### src/rtl/rect_fill_if.sv
// rect_fill_if: draw request from the controller and the framebuffer write
// stream produced by the rasteriser.
interface rect_fill_if #(
    parameter int ADDR_WIDTH  = 15,
    parameter int COLOR_WIDTH = 24,
    parameter int SIZE_WIDTH  = 8
);
    logic                   draw_en;
    logic [9:0]             startx;
    logic [9:0]             starty;
    logic [SIZE_WIDTH-1:0]  rect_w;
    logic [SIZE_WIDTH-1:0]  rect_h;
    logic                   mode;
    logic [COLOR_WIDTH-1:0] color;
    logic                   busy;
    logic                   finished;
    logic                   write_en;
    logic [ADDR_WIDTH-1:0]  write_mem_address;
    logic [COLOR_WIDTH-1:0] data;
    logic [9:0]             x;
    logic [9:0]             y;

    modport master (
        output draw_en, startx, starty, rect_w, rect_h, mode, color,
        input  busy, finished, write_en, write_mem_address, data, x, y
    );

    modport slave (
        input  draw_en, startx, starty, rect_w, rect_h, mode, color,
        output busy, finished, write_en, write_mem_address, data, x, y
    );
endinterface

### src/rtl/rect_fill.sv
// rect_fill: rasterises a filled or outlined rectangle in virtual pixels,
// one framebuffer write per clock, clipped at the screen edge.
module rect_fill #(
    parameter int VGA_WIDTH          = 640,
    parameter int VGA_HEIGHT         = 480,
    parameter int PIXEL_VIRTUAL_SIZE = 4,
    parameter int ADDR_WIDTH         = 15,
    parameter int COLOR_WIDTH        = 24,
    parameter int SIZE_WIDTH         = 8
) (
    input logic        clk,
    input logic        rst,
    rect_fill_if.slave bus
);
    localparam int VW = VGA_WIDTH / PIXEL_VIRTUAL_SIZE;
    localparam int VH = VGA_HEIGHT / PIXEL_VIRTUAL_SIZE;
    localparam int CW = 16;

    typedef enum logic [1:0] {IDLE, SETUP, FILL, DONE} state_t;

    state_t                 state;
    logic [CW-1:0]          vx0, vy0, rw, rh, vx, vy, vx_last, vy_last;
    logic [CW-1:0]          we_c, he_c;
    logic                   md;
    logic [COLOR_WIDTH-1:0] col;
    logic                   border;

    // outline borders use the unclipped extents so clipped edges stay open
    always_comb begin
        we_c = (vx0 >= CW'(VW)) ? '0 : (rw < CW'(VW) - vx0) ? rw : CW'(VW) - vx0;
        he_c = (vy0 >= CW'(VH)) ? '0 : (rh < CW'(VH) - vy0) ? rh : CW'(VH) - vy0;
        border = !md || vx == vx0 || vx == vx0 + rw - 1'b1 || vy == vy0 || vy == vy0 + rh - 1'b1;
    end

    always_ff @(posedge clk or negedge rst) begin
        if (!rst) begin
            state                 <= IDLE;
            vx0                   <= '0;
            vy0                   <= '0;
            rw                    <= '0;
            rh                    <= '0;
            vx                    <= '0;
            vy                    <= '0;
            vx_last               <= '0;
            vy_last               <= '0;
            md                    <= 1'b0;
            col                   <= '0;
            bus.busy              <= 1'b0;
            bus.finished          <= 1'b0;
            bus.write_en          <= 1'b0;
            bus.write_mem_address <= '0;
            bus.data              <= '0;
            bus.x                 <= '0;
            bus.y                 <= '0;
        end else begin
            bus.write_en <= 1'b0;
            bus.busy     <= (state == SETUP || state == FILL) && bus.draw_en;
            bus.finished <= state == DONE && bus.draw_en;
            case (state)
                IDLE: if (bus.draw_en) begin
                    vx0   <= CW'(bus.startx / 10'(PIXEL_VIRTUAL_SIZE));
                    vy0   <= CW'(bus.starty / 10'(PIXEL_VIRTUAL_SIZE));
                    rw    <= CW'(bus.rect_w);
                    rh    <= CW'(bus.rect_h);
                    md    <= bus.mode;
                    col   <= bus.color;
                    state <= SETUP;
                end
                SETUP: if (!bus.draw_en) state <= IDLE;
                else if (we_c == '0 || he_c == '0) state <= DONE;
                else begin
                    vx      <= vx0;
                    vy      <= vy0;
                    vx_last <= vx0 + we_c - 1'b1;
                    vy_last <= vy0 + he_c - 1'b1;
                    state   <= FILL;
                end
                FILL: if (!bus.draw_en) state <= IDLE;
                else begin
                    bus.write_en          <= border;
                    bus.write_mem_address <= ADDR_WIDTH'(32'(vx) * VH + 32'(vy));
                    bus.data              <= col;
                    bus.x                 <= 10'(32'(vx) * PIXEL_VIRTUAL_SIZE);
                    bus.y                 <= 10'(32'(vy) * PIXEL_VIRTUAL_SIZE);
                    if (vy == vy_last) begin
                        vy <= vy0;
                        if (vx == vx_last) state <= DONE;
                        else vx <= vx + 1'b1;
                    end else vy <= vy + 1'b1;
                end
                DONE: if (!bus.draw_en) state <= IDLE;
                default: state <= IDLE;
            endcase
        end
    end
endmodule

### src/flat_wrapper.sv
// flat-port wrapper written by rule: the top's interface ports become plain ports
module rect_fill_flat 
#(
    parameter int VGA_WIDTH          = 640,
    parameter int VGA_HEIGHT         = 480,
    parameter int PIXEL_VIRTUAL_SIZE = 4,
    parameter int ADDR_WIDTH         = 15,
    parameter int COLOR_WIDTH        = 24,
    parameter int SIZE_WIDTH         = 8
)
  (clk, rst, bus_draw_en, bus_startx, bus_starty, bus_rect_w, bus_rect_h, bus_mode, bus_color, bus_busy, bus_finished, bus_write_en, bus_write_mem_address, bus_data, bus_x, bus_y);
  rect_fill_if #(.ADDR_WIDTH(ADDR_WIDTH), .COLOR_WIDTH(COLOR_WIDTH), .SIZE_WIDTH(SIZE_WIDTH)) bus_i ();
  input logic clk;
  input logic rst;
  input wire logic [$bits(bus_i.draw_en)-1:0] bus_draw_en;
  input wire logic [$bits(bus_i.startx)-1:0] bus_startx;
  input wire logic [$bits(bus_i.starty)-1:0] bus_starty;
  input wire logic [$bits(bus_i.rect_w)-1:0] bus_rect_w;
  input wire logic [$bits(bus_i.rect_h)-1:0] bus_rect_h;
  input wire logic [$bits(bus_i.mode)-1:0] bus_mode;
  input wire logic [$bits(bus_i.color)-1:0] bus_color;
  output wire logic [$bits(bus_i.busy)-1:0] bus_busy;
  output wire logic [$bits(bus_i.finished)-1:0] bus_finished;
  output wire logic [$bits(bus_i.write_en)-1:0] bus_write_en;
  output wire logic [$bits(bus_i.write_mem_address)-1:0] bus_write_mem_address;
  output wire logic [$bits(bus_i.data)-1:0] bus_data;
  output wire logic [$bits(bus_i.x)-1:0] bus_x;
  output wire logic [$bits(bus_i.y)-1:0] bus_y;
  assign bus_i.draw_en = bus_draw_en;
  assign bus_i.startx = bus_startx;
  assign bus_i.starty = bus_starty;
  assign bus_i.rect_w = bus_rect_w;
  assign bus_i.rect_h = bus_rect_h;
  assign bus_i.mode = bus_mode;
  assign bus_i.color = bus_color;
  assign bus_busy = bus_i.busy;
  assign bus_finished = bus_i.finished;
  assign bus_write_en = bus_i.write_en;
  assign bus_write_mem_address = bus_i.write_mem_address;
  assign bus_data = bus_i.data;
  assign bus_x = bus_i.x;
  assign bus_y = bus_i.y;
  rect_fill #(.VGA_WIDTH(VGA_WIDTH), .VGA_HEIGHT(VGA_HEIGHT), .PIXEL_VIRTUAL_SIZE(PIXEL_VIRTUAL_SIZE), .ADDR_WIDTH(ADDR_WIDTH), .COLOR_WIDTH(COLOR_WIDTH), .SIZE_WIDTH(SIZE_WIDTH)) u_core (.clk(clk), .rst(rst), .bus(bus_i));
endmodule
### config.mk
export PLATFORM = ihp-sg13g2
export DESIGN_NAME = rect_fill_flat
export DESIGN_NICKNAME = d
export VERILOG_FILES = /design/src/rtl/rect_fill_if.sv /design/src/rtl/rect_fill.sv /design/src/flat_wrapper.sv
export SDC_FILE = /design/constraint.sdc
export NUM_CORES = 1
export LEC_CHECK = 0
export BUFFER_PORTS_ARGS = -buffer_cell sg13g2_buf_2
export CAP_MARGIN = 20
export CORE_ASPECT_RATIO = 0.8
export CORE_UTILIZATION = 60
export DETAILED_ROUTE_END_ITERATION = 10
export PLACE_DENSITY = 0.88
export SLEW_MARGIN = 20
export SYNTH_ARGS = -nofsm -noshare
export SYNTH_HDL_FRONTEND = slang
export SYNTH_SLANG_ARGS = --single-unit
### constraint.sdc
create_clock -name clk -period 3.6 [get_ports clk]
set_input_delay 0.54 -clock clk [delete_from_list [all_inputs] [get_ports clk]]
set_output_delay 0.54 -clock clk [all_outputs]
set_load 0.02 [all_outputs]
==> results of run 1 <==
layout make-up:
cell class	count	area, sq um	share of cell area, %
Clock inverter	4	21.77	0.08834
Multi-Input combinational cell	1151	12650	51.33
Clock buffer	49	1504	6.103
Timing Repair Buffer	260	2103	8.532
Sequential cell	164	8034	32.60
Tie cell	4	29.03	0.1178
Inverter	55	303.0	1.229
cells by family (layout without fill, tap and decap cells):
kind of cell,Yosys count,in the layout
xor gates and xnor gates,134,134
AOI/OAI and AO/OA,355,355
buffers and inverters,264,368
muxes,109,109
DFF,164,164
other,1,4
and+or+nand+nor,553,553
worst register-to-register path: stages (launching register included):
cell      delay [ps]
dfrbpq_1         200
buf_1            160
nor2_2           170
nor3_2            80
a21o_1           180
a221oi_1         410
a22oi_1          120
buf_1            150
a221oi_1         250
a21o_2           150
nand3_1          210
a21oi_2          210
nand4_1          260
buf_1            200
o21ai_1          160
a21oi_2           80
synthesized netlist by cell type (all sizes together), types with 45 or more instances:
cell type / count / area, sq um
buf: 209 / 1807
dfrbpq: 164 / 8034
nand2: 148 / 1074
o21ai: 141 / 1279
mux2: 108 / 1960
nor2: 93 / 685.8
xnor2: 92 / 1335
a21oi: 90 / 843.7
a221oi: 61 / 885.4
inv: 55 / 303.0
nand3: 48 / 435.5
and2: 45 / 408.2
layer usage:
| metal | track usage [%] | vias up |
|---|---|---|
| Metal5 | 0 | - |
| Metal3 | 18.71 | 601 |
| Metal2 | 28.44 | 5407 |
| Metal4 | 0.5713 | 17 |
| Metal1 | - | 5762 |
flip-flops by register name, indices dropped and copies added (netlist names):
signal	cells
u_core.md	1
u_core.vx_last	9
u_core.bus.write_mem_address	15
u_core.bus.busy	1
u_core.bus.y	5
u_core.rw	8
u_core.bus.x	8
u_core.vx0	8
u_core.vy_last	9
u_core.bus.data	24
u_core.state	2
u_core.vy	16
u_core.col	24
u_core.bus.write_en	1
u_core.vy0	8
u_core.vx	16
u_core.rh	8
u_core.bus.finished	1
power by group:
group	internal (mW)	switching [mW]	total [mW]
sequential	3.38	0.393	3.77
combinational	2.36	3.34	5.69
clock	1.32	0.617	1.94
total	7.05	4.35	11.4
layout by cell type (no fill, tap or decap), types with 14 or more instances in the layout:
cell	synthesis	routed
nand4_1	27	27
or2_1	20	20
nor3_1	30	30
buf_16	0	16
a22oi_1	21	21
nand3b_1	15	15
nand3_1	48	48
nor2b_1	27	27
dfrbpq_1	164	164
nor2_1	90	90
o21ai_1	141	141
mux2_1	108	108
xor2_1	42	42
nand2b_1	36	36
buf_1	145	141
nand2_1	148	148
a221oi_1	61	61
inv_1	53	57
and2_1	45	45
a21oi_1	85	85
a21o_1	41	41
and3_1	14	14
xnor2_1	92	92
nor4_1	19	19
or3_1	19	19
buf_2	42	119
buf_8	6	33
worst paths after layout:
path | depth (start not counted) | start | endpoint | slack, ps
hold / removal | 2 | u_core.bus.x[7] | u_core.bus.x[7] | 280
setup reg to reg | 15 | u_core.vx0[2] | u_core.vx[14] | 490
hold reg to reg | 2 | u_core.bus.x[7] | u_core.bus.x[7] | 280
min in group asynchronous | 1 | rst | u_core.bus.data[6] | 450
setup / recovery | 15 | u_core.vx0[2] | u_core.vx[14] | 490
max in group asynchronous | 5 | rst | u_core.bus.x[5] | 2210
stage by stage:
| step | cells | power (mW) | hold slack [ps] | area (sq um) | utilization [%] |
|---|---|---|---|---|---|
| after floorplan | 1583 | 8.253 | 262.7 | 22830 | - |
| after detailed placement | 1634 | 9.276 | 274.4 | 23120 | 62.51 |
| final | 1687 | 11.40 | 281.6 | 24650 | 66.64 |
| after global routing | 1687 | 11.99 | 293.0 | 24650 | 66.64 |
| after global placement | 1634 | 9.038 | 273.0 | 23120 | 62.51 |
| after CTS | 1687 | 11.28 | 284.4 | 24650 | 66.64 |
==> impl_table.tex, run 1 <==
\begin{tabular}{lr}
\hline
Metric & Value \\
\hline
\multicolumn{2}{l}{\textbf{Outcome}} \\
\quad Run status & finished, violations left \\
\quad Violated checks & fanout limit \\
\multicolumn{2}{l}{\textbf{STA}} \\
\quad Finish-stage setup viols & 0 \\
\quad Least-Margin Pin Slew & 561.1 ps \\
\quad RSZ-0062 raised after global routing & no \\
\quad Final max-slew violation count & 0 \\
\quad Final setup skew & 12.65 ps \\
\quad Sum of negative setup slack & 0 ps \\
\quad Peak Freq & 0.3214 GHz \\
\quad Post-layout minimum cycle time & 3111 ps \\
\quad Tcrit/Tclk final & 86.43\% \\
\quad Number of hold-slack violations in the final timing report & 0 \\
\quad Worst-case headroom to the max-slew limit & 77.62\% \\
\quad Pins over their fanout limit & 1 \\
\quad Worst setup slack after layout & 488.6 ps \\
\multicolumn{2}{l}{\textbf{Die}} \\
\quad Die width & 253.0 um \\
\quad Effective utilization at floorplan & 61.65\% \\
\quad Count of inserted tapcells & 0 \\
\quad Die ar. & 52,960 sq um \\
\quad Die Height & 209.4 um \\
\quad Site row count & 45 \\
\quad Area of the core & 36,990 sq um \\
\quad I/O Pins & 126 \\
\multicolumn{2}{l}{\textbf{Clock tree}} \\
\quad Clock tree from TritonCTS & built \\
\quad Number of buffers inserted to repair setup after CTS & 0 \\
\quad Hold-fix buffers at CTS & 0 \\
\quad Root Driver & buf\_8 \\
\quad Clock Sinks & 164 \\
\quad Max Root-Sink Buffers & 3 \\
\quad Clock transition at the registers of the reported paths & 30 ps \\
\quad Clock latency reported for the late side of the worst-skew pair & 370 ps \\
\quad Count of cells resized by post-cts repair & 0 \\
\quad CTS H-tree lvls & 5 \\
\quad Clock buffer count from CTS & 49 \\
\multicolumn{2}{l}{\textbf{Yosys}} \\
\quad Share of the synthesized netlist area taken by xor and xnor gates & 8.530\% \\
\quad YS warnings & 1 \\
\quad Mean cell area of the mapped netlist & 14.43 sq um \\
\quad Post-synthesis compound-gate area fraction & 16.54\% \\
\quad Portion of netlist area occupied by mux cells & 8.761\% \\
\quad Post-synthesis share of cell area spent on and, or, nand and nor gates & 21.65\% \\
\quad Ys flop type & dfrbpq\_1 \\
\quad Combinational family with the most area after synthesis & simple AND/OR/NAND/NOR gates \\
\quad Portion of the post-synthesis area used by sequential elements & 35.23\% \\
\quad Mapped Cells & 1,580 \\
\quad Synth unique cells & 37 \\
\quad Flip-flop and latch count after synthesis & 164 \\
\quad Post-synthesis instance area & 22,800 sq um \\
\multicolumn{2}{l}{\textbf{Critical path}} \\
\quad Required time at the endpoint of the critical path & 3840 ps \\
\quad Path type of the worst setup path & flop to flop \\
\quad Critical path, cell by cell & buf\_1 > nor2\_2 > nor3\_2 > a21o\_1 > a221oi\_1 > a22oi\_1 > buf\_1 > a221oi\_1 > a21o\_2 > nand3\_1 > a21oi\_2 > nand4\_1 > buf\_1 > o21ai\_1 > a21oi\_2 \\
\quad Endpoint arrival time on the critical path & 3360 ps \\
\quad Cell with the biggest individual delay on the critical path & a221oi\_1 \\
\quad Worst setup SP type & flop \\
\quad Maximum fanout encountered on the critical timing path & 8 \\
\quad Crit path buf inv count & 3 \\
\quad Crit. End Element & flop \\
\quad Top cell by count, worst path & buf\_1 \\
\quad Critical Path Max Stage Delay & 410 ps \\
\quad Largest delay share family, worst path & compound AO/OA/AOI/OAI gates \\
\multicolumn{2}{l}{\textbf{Place}} \\
\quad Port Buffer Count & 117 \\
\quad Worst setup timing slack at the placement stage & 556.9 ps \\
\quad Post-DP HPWL & 36.74 mm \\
\quad Final RePlAce weighted congestion & 0.5144 \\
\multicolumn{2}{l}{\textbf{Final layout}} \\
\quad N\_diodes & 0 \\
\quad Fraction of layout instances using a drive strength above 1 & 10.85\% \\
\quad Area delta synth->final & 8.084\% \\
\quad Number of nets in the finished design & 1,749 \\
\quad Layout fillers & 1,706 \\
\multicolumn{2}{l}{\textbf{Power and ir drop}} \\
\quad Leakage Power & 955.6 nW \\
\quad Maximum VDD drop & 7745 uV \\
\quad Cell area power density & 462.5 nW/um\^{}2 \\
\multicolumn{2}{l}{\textbf{Global routing}} \\
\quad Aggregate global routing overflow & 0 \\
\quad Number of antenna violations at the first check in global routing & 0 \\
\quad Largest net degree at the start of global routing & 17 \\
\quad Via count of the first global-routing pass & 11,390 \\
\quad Total Routing Usage GR & 11.66\% \\
\quad First-pass GRT wire length & 75.30 mm \\
\multicolumn{2}{l}{\textbf{Drt}} \\
\quad Routed length on Metal3 & 21.29 mm \\
\quad Remaining antenna violation count & 0 \\
\quad Drt pass-1 iters & 5 \\
\quad Total number of vias & 11,790 \\
\quad First DRT Iteration DRCs & 845 \\
\quad Wirelength per Cell & 28.55 um \\
\quad Final routed DRC violation total & 0 \\
\quad Metal2 routed wirelength after detailed routing & 23.88 mm \\
\quad Highest metal layer used by the detailed router & Metal5 \\
\quad Via-to-Cell Ratio & 6.987 \\
\quad Total length of routed wires & 48.17 mm \\
\quad Metal4 wire len & 2.908 mm \\
\multicolumn{2}{l}{\textbf{Flow run}} \\
\quad Max capacitance violation total & 0 \\
\multicolumn{2}{l}{\textbf{Worst hold path}} \\
\quad Type of the worst min-delay path & flop to flop \\
\hline
\end{tabular}
Note: power is estimated with default switching activity, not from simulation.
==> run 2: changes to the inputs <==
--- a/config.mk
+++ b/config.mk
@@ -5,12 +5,13 @@
 export SDC_FILE = /design/constraint.sdc
 export NUM_CORES = 1
 export LEC_CHECK = 0
+export ABC_AREA = 1
 export BUFFER_PORTS_ARGS = -buffer_cell sg13g2_buf_2
 export CAP_MARGIN = 20
 export CORE_ASPECT_RATIO = 0.8
 export CORE_UTILIZATION = 60
 export DETAILED_ROUTE_END_ITERATION = 10
-export PLACE_DENSITY = 0.88
+export PLACE_DENSITY = 0.89
 export SLEW_MARGIN = 20
 export SYNTH_ARGS = -nofsm -noshare
 export SYNTH_HDL_FRONTEND = slang
==> run 2 against run 1 <==
The flow still finishes with violations (fanout limit). Highest routed layer unchanged. Largest cell class unchanged. Critical path depth is 11 higher. First-iteration DRC count down 29%. Sequential cell count unchanged. Hold slack improved by 8.6 ps. Clock skew fell by 6.1 ps.
==> impl_table.tex, run 2 <==
\begin{tabular}{lr}
\hline
Metric & Value \\
\hline
\multicolumn{2}{l}{\textbf{Outcome}} \\
\quad Run status & finished, violations left \\
\quad Violated checks & fanout limit \\
\multicolumn{2}{l}{\textbf{Yosys}} \\
\quad Portion of netlist area occupied by mux cells & 4.586\% \\
\quad Post-synthesis share of cell area spent on and, or, nand and nor gates & 23.08\% \\
\quad Post-synthesis compound-gate area fraction & 11.59\% \\
\quad YS warnings & 1 \\
\quad Synth top area cells & dfrbpq\_1 (41\%), nand2\_1 (7.7\%), xnor2\_1 (7.5\%) \\
\quad Share of the synthesized netlist area taken by xor and xnor gates & 10.93\% \\
\quad Combinational family with the most area after synthesis & simple AND/OR/NAND/NOR gates \\
\quad Synth unique cells & 37 \\
\quad Portion of the post-synthesis area used by sequential elements & 41.44\% \\
\quad Flip-flop and latch count after synthesis & 164 \\
\quad Post-synthesis instance area & 19,390 sq um \\
\quad Ys flop type & dfrbpq\_1 \\
\quad Commonest cells in the synthesized netlist & nand2\_1 (207), dfrbpq\_1 (164), nor2\_1 (142) \\
\quad Mean cell area of the mapped netlist & 14.34 sq um \\
\quad Largest area contributor in the synthesized netlist & dfrbpq\_1 \\
\quad Area share of the leading cell type in the synthesized netlist & 41.44\% \\
\quad Mapped Cells & 1,352 \\
\quad Most repeated cell in the gate-level netlist after synthesis & nand2\_1 \\
\multicolumn{2}{l}{\textbf{Drt}} \\
\quad Routed length on Metal3 & 17.98 mm \\
\quad Metal4 wire len & 2.465 mm \\
\quad Total length of routed wires & 39.82 mm \\
\quad Final routed DRC violation total & 0 \\
\quad Drt pass-1 iters & 5 \\
\quad First DRT Iteration DRCs & 599 \\
\quad Total number of vias & 9,603 \\
\quad Remaining antenna violation count & 0 \\
\quad Metal2 routed wirelength after detailed routing & 19.37 mm \\
\quad Via-to-Cell Ratio & 6.268 \\
\quad Wirelength per Cell & 25.99 um \\
\multicolumn{2}{l}{\textbf{Critical path}} \\
\quad Critical Path Stages & 26 \\
\quad Crit path buf inv count & 9 \\
\quad Cell with the biggest individual delay on the critical path & dfrbpq\_1 \\
\quad Maximum fanout encountered on the critical timing path & 8 \\
\quad Critical Path Max Stage Delay & 250 ps \\
\quad Required time at the endpoint of the critical path & 3830 ps \\
\quad Path type of the worst setup path & flop to flop \\
\quad Number of cells on the worst reg-to-reg path & 26 \\
\quad Top cell by count, worst path & nand2\_2 \\
\quad Crit. End Element & flop \\
\quad Largest delay share family, worst path & simple AND/OR/NAND/NOR gates \\
\quad Worst setup SP type & flop \\
\quad Endpoint arrival time on the critical path & 3470 ps \\
\multicolumn{2}{l}{\textbf{Final layout}} \\
\quad Layout fillers & 1,453 \\
\quad Fraction of layout instances using a drive strength above 1 & 14.49\% \\
\quad Area delta synth->final & 11.95\% \\
\quad Largest registers & u\_core.bus.data x24, u\_core.col x24 \\
\quad Number of nets in the finished design & 1,594 \\
\quad Highest-count cells in the layout ignoring fill and taps & nand2\_1 (207), dfrbpq\_1 (164), nor2\_1 (142) \\
\quad Final cell utilization of the core & 68.14\% \\
\quad N\_diodes & 0 \\
\quad Commonest non-fill, non-tap cell in the layout & nand2\_1 \\
\multicolumn{2}{l}{\textbf{STA}} \\
\quad RSZ-0062 raised after global routing & no \\
\quad Final max-slew violation count & 0 \\
\quad Pins over their fanout limit & 1 \\
\quad Least-Margin Pin Slew & 358.4 ps \\
\quad Number of hold-slack violations in the final timing report & 0 \\
\quad Post-layout minimum cycle time & 3243 ps \\
\quad Sum of negative setup slack & 0 ps \\
\quad Tcrit/Tclk final & 90.09\% \\
\quad Final setup skew & 6.581 ps \\
\quad Peak Freq & 0.3084 GHz \\
\quad Worst-case headroom to the max-slew limit & 85.70\% \\
\quad Finish-stage setup viols & 0 \\
\multicolumn{2}{l}{\textbf{Global routing}} \\
\quad Total Routing Usage GR & 11.31\% \\
\quad Largest net degree at the start of global routing & 17 \\
\quad First-pass GRT wire length & 62.51 mm \\
\quad Via count of the first global-routing pass & 9,532 \\
\quad Aggregate global routing overflow & 0 \\
\quad Number of antenna violations at the first check in global routing & 0 \\
\multicolumn{2}{l}{\textbf{Die}} \\
\quad I/O Pins & 126 \\
\quad Die Height & 195.8 um \\
\quad Die ar. & 46,200 sq um \\
\quad Count of inserted tapcells & 0 \\
\quad Area of the core & 31,850 sq um \\
\quad Die width & 236.0 um \\
\quad Effective utilization at floorplan & 60.87\% \\
\quad Site row count & 42 \\
\multicolumn{2}{l}{\textbf{Clock tree}} \\
\quad Number of buffers inserted to repair setup after CTS & 0 \\
\quad Clock transition at the registers of the reported paths & 30 ps \\
\quad Clock buffer count from CTS & 49 \\
\quad Max Root-Sink Buffers & 3 \\
\quad CTS H-tree lvls & 5 \\
\quad Clock tree from TritonCTS & built \\
\quad Count of cells resized by post-cts repair & 0 \\
\quad Clock Sinks & 164 \\
\quad Root Driver & buf\_8 \\
\quad Hold-fix buffers at CTS & 0 \\
\quad Clock latency reported for the late side of the worst-skew pair & 370 ps \\
\multicolumn{2}{l}{\textbf{Flow run}} \\
\quad Max capacitance violation total & 0 \\
\multicolumn{2}{l}{\textbf{Worst hold path}} \\
\quad Hold path cells & 1 \\
\quad Type of the worst min-delay path & flop to flop \\
\multicolumn{2}{l}{\textbf{Place}} \\
\quad Final RePlAce weighted congestion & 0.5085 \\
\quad Port Buffer Count & 117 \\
\quad Post-DP HPWL & 30.27 mm \\
\hline
\end{tabular}
[run 2: cell types whose count changed in the layout (fill, tap and decap cells not counted), sizes merged, moves of 39 or more]
cell and change:
nand2 +88, inv +73, buf -61, a221oi -59, mux2 -59, nor2 +54
o21ai -53, a21oi +46, and2 -41, a21o -39
[run 2: logic make-up after synthesis]
kind of cell / after synthesis
DFF: 164
AOI/OAI and AO/OA: 241
buffers and inverters: 203
xor gates and xnor gates: 146
muxes: 49
other: 1
and+or+nand+nor: 548
[run 2: final cells by class]
cell class / instances / area (sq um) / area share [%]
Clock inverter: 4 / 21.77 / 0.1003
Multi-Input combinational cell: 984 / 9731 / 44.83
Sequential cell: 164 / 8034 / 37.01
Clock buffer: 49 / 1504 / 6.930
Timing Repair Buffer: 199 / 1658 / 7.640
Tie cell: 4 / 29.03 / 0.1337
Inverter: 128 / 727.6 / 3.352
[run 2: worst paths after layout]
path / endpoint / from / slack [ps]
setup / recovery: u_core.vx[12] / u_core.vx0[3] / 360
hold / removal: u_core.vy_last[7] / u_core.vy_last[7] / 290
setup reg to reg: u_core.vx[12] / u_core.vx0[3] / 360
hold reg to reg: u_core.vy_last[7] / u_core.vy_last[7] / 290
max in group asynchronous: u_core.vx0[0] / rst / 2190
min in group asynchronous: u_core.col[19] / rst / 440
[run 2: layer usage]
| metal | global-route usage, % | vias up | part of all wire, % |
|---|---|---|---|
| Metal1 | - | 4862 | - |
| Metal2 | 26.63 | 4347 | 49 |
| Metal3 | 18.76 | 392 | 45 |
| Metal4 | 0.5564 | 2 | 6.2 |
| Metal5 | 0 | - | 0.018 |
[run 2: worst reg2reg max path, stage delays in order, from the launching register on]
cell and delay (ps):
dfrbpq_1 250, inv_2 70, buf_1 180, nand4_1 250, nand2_2 80, nand2_2 100
nor2_2 100, inv_2 40, nand3_1 50, nand2_2 90, nand2_2 90, buf_1 160
inv_4 50, nand2_2 30, nand3_1 150, inv_2 50, a21oi_1 30, nor2b_1 80
nand4_1 50, a21o_2 140, nand2_2 140, nor2b_2 170, buf_1 190, buf_1 160
buf_1 180, a21oi_1 100, nor3_1 120
[run 2: through the flow]
| step | area [sq um] | hold slack (ps) | setup WS (ps) | instances |
|---|---|---|---|---|
| 6_report | 21710 | 290.2 | 356.9 | 1532 |
| 5_1_grt | 21710 | 294.1 | 65.96 | 1532 |
| 4_1_cts | 21710 | 284.5 | 397.5 | 1532 |
| 3_5_place_dp | 20180 | 275.9 | 458.6 | 1479 |
| 3_3_place_gp | 20180 | 274.2 | 579.7 | 1479 |
| 2_1_floorplan | 19410 | 265.1 | 1429 | 1355 |
Power of run 2 is left out: the tool's default activity adds up to more than one toggle a clock period on the data nets, which glitch-free logic cannot reach.
==> run 3: changes to the inputs <==
--- a/config.mk
+++ b/config.mk
@@ -8,7 +8,7 @@
 export ABC_AREA = 1
 export BUFFER_PORTS_ARGS = -buffer_cell sg13g2_buf_2
 export CAP_MARGIN = 20
-export CORE_ASPECT_RATIO = 0.8
+export CORE_ASPECT_RATIO = 1.2
 export CORE_UTILIZATION = 60
 export DETAILED_ROUTE_END_ITERATION = 10
 export PLACE_DENSITY = 0.89
==> constraint.sdc (replaced) <==
create_clock -name clk -period 3.7 [get_ports clk]
set_input_delay 0.555 -clock clk [delete_from_list [all_inputs] [get_ports clk]]
set_output_delay 0.555 -clock clk [all_outputs]
set_load 0.02 [all_outputs]
==> run 3 against run 2 <==
The flow still finishes with violations (fanout limit). Worst setup slack improved by 300 ps. Cell count about the same. Sequential share of layout area about the same. Global-route usage decreased by 0.43 points. Critical path type unchanged. Die area about the same. Sequential cell count unchanged. Clock-buffer cell count unchanged. Critical path depth increased by 2. Hold slack improved by 6.2 ps. Via count decreased by 1.1%.
==> impl_table.tex, run 3 (synthesized netlist as in run 2, its figures left out) <==
\begin{tabular}{lr}
\hline
Metric & Value \\
\hline
\multicolumn{2}{l}{\textbf{STA}} \\
\quad Number of hold-slack violations in the final timing report & 0 \\
\quad Final setup skew & 7.374 ps \\
\quad Sum of negative setup slack & 0 ps \\
\quad RSZ-0062 raised after global routing & no \\
\quad Tcrit/Tclk final & 82.31\% \\
\quad Peak Freq & 0.3284 GHz \\
\quad Pins over their fanout limit & 1 \\
\quad Final max-slew violation count & 0 \\
\quad Post-layout minimum cycle time & 3046 ps \\
\quad Finish-stage setup viols & 0 \\
\quad Least-Margin Pin Slew & 429.0 ps \\
\quad Worst-case headroom to the max-slew limit & 82.89\% \\
\multicolumn{2}{l}{\textbf{Clock tree}} \\
\quad Max Root-Sink Buffers & 3 \\
\quad Clock tree from TritonCTS & built \\
\quad CTS H-tree lvls & 5 \\
\quad Clock latency reported for the late side of the worst-skew pair & 370 ps \\
\quad Hold-fix buffers at CTS & 0 \\
\quad Clock buffer count from CTS & 49 \\
\quad Clock transition at the registers of the reported paths & 30 ps \\
\quad Root Driver & buf\_8 \\
\quad Count of cells resized by post-cts repair & 0 \\
\quad Clock Sinks & 164 \\
\quad Number of buffers inserted to repair setup after CTS & 0 \\
\multicolumn{2}{l}{\textbf{Critical path}} \\
\quad Endpoint arrival time on the critical path & 3280 ps \\
\quad Cell with the biggest individual delay on the critical path & buf\_1 \\
\quad Path type of the worst setup path & flop to flop \\
\quad Required time at the endpoint of the critical path & 3940 ps \\
\quad Crit. End Element & flop \\
\quad Maximum fanout encountered on the critical timing path & 8 \\
\quad Critical Path Max Stage Delay & 200 ps \\
\quad Worst setup SP type & flop \\
\multicolumn{2}{l}{\textbf{Die}} \\
\quad Count of inserted tapcells & 0 \\
\quad Effective utilization at floorplan & 61.45\% \\
\quad Die width & 199.1 um \\
\quad Die ar. & 46,180 sq um \\
\quad Site row count & 51 \\
\quad I/O Pins & 126 \\
\quad Area of the core & 31,550 sq um \\
\quad Die Height & 231.9 um \\
\multicolumn{2}{l}{\textbf{Drt}} \\
\quad Final routed DRC violation total & 0 \\
\quad Total length of routed wires & 38.13 mm \\
\quad Highest metal layer used by the detailed router & Metal5 \\
\quad Via-to-Cell Ratio & 6.195 \\
\quad Routed length on Metal3 & 15.49 mm \\
\quad First DRT Iteration DRCs & 698 \\
\quad Remaining antenna violation count & 0 \\
\quad Wirelength per Cell & 24.87 um \\
\quad Metal2 routed wirelength after detailed routing & 19.39 mm \\
\quad Total number of vias & 9,497 \\
\quad Metal4 wire len & 3.233 mm \\
\quad Drt pass-1 iters & 5 \\
\multicolumn{2}{l}{\textbf{Global routing}} \\
\quad Aggregate global routing overflow & 0 \\
\quad First-pass GRT wire length & 59.62 mm \\
\quad Via count of the first global-routing pass & 8,960 \\
\quad Total Routing Usage GR & 10.88\% \\
\quad Largest net degree at the start of global routing & 17 \\
\quad Number of antenna violations at the first check in global routing & 0 \\
\multicolumn{2}{l}{\textbf{Final layout}} \\
\quad Commonest non-fill, non-tap cell in the layout & nand2\_1 \\
\quad Number of nets in the finished design & 1,595 \\
\quad N\_diodes & 0 \\
\quad Fraction of layout instances using a drive strength above 1 & 14.42\% \\
\quad Area delta synth->final & 11.98\% \\
\quad Highest-count cells in the layout ignoring fill and taps & nand2\_1 (207), dfrbpq\_1 (164), nor2\_1 (142) \\
\quad Layout fillers & 1,487 \\
\quad Largest registers & u\_core.bus.data x24, u\_core.col x24 \\
\multicolumn{2}{l}{\textbf{Outcome}} \\
\quad Violated checks & fanout limit \\
\quad Run status & finished, violations left \\
\multicolumn{2}{l}{\textbf{Worst hold path}} \\
\quad Type of the worst min-delay path & flop to flop \\
\multicolumn{2}{l}{\textbf{Place}} \\
\quad Final RePlAce weighted congestion & 0.4984 \\
\quad Post-DP HPWL & 29.30 mm \\
\quad Port Buffer Count & 117 \\
\multicolumn{2}{l}{\textbf{Flow run}} \\
\quad Max capacitance violation total & 0 \\
\hline
\end{tabular}
-- run 3: path summary, 6_finish.rpt --
check,from,to,slack (ps),depth (start not counted)
worst max-delay path,u_core.vx0[0],u_core.vx[4],650,28
worst min-delay path,u_core.vx_last[4],u_core.vx_last[4],300,2
worst max register to register,u_core.vx0[0],u_core.vx[4],650,28
worst min register to register,u_core.vx_last[4],u_core.vx_last[4],300,2
max in group asynchronous,rst,u_core.vy0[4],2360,5
min in group asynchronous,rst,u_core.bus.data[2],450,1
-- run 3: through the flow --
step | worst slack [ps] | instance area (sq um) | cells | hold slack (ps) | util (%)
floorplan | 1529 | 19410 | 1355 | 265.1 | -
global placement | 821.3 | 20190 | 1480 | 274.2 | 63.97
detailed placement | 746.3 | 20190 | 1480 | 288.5 | 63.97
CTS | 713.1 | 21710 | 1533 | 296.3 | 68.81
global route | 387.8 | 21710 | 1533 | 311.1 | 68.81
finish | 654.5 | 21710 | 1533 | 296.4 | 68.81
-- run 3: cell type report --
type                            instances  area [sq um]  share of cell area, %
Inverter                              128         727.6                  3.351
Clock buffer                           49          1504                  6.928
Timing Repair Buffer                  200          1664                  7.663
Tie cell                                4         29.03                 0.1337
Clock inverter                          4         21.77                 0.1003
Sequential cell                       164          8034                  37.00
Multi-Input combinational cell        984          9731                  44.82
-- run 3: critical path: cells and delay by family, from the launching register on --
family	cells	cell delay, ps
simple gates	17	1460
compound gates	4	270
flops	1	190
buf+inv	7	980
-- run 3: layer usage --
layer	global-route usage, %	up-vias
Metal5	0	-
Metal4	0.7594	4
Metal3	15.57	470
Metal2	28.49	4160
Metal1	-	4863
Power of run 3 is left out for the same reason.
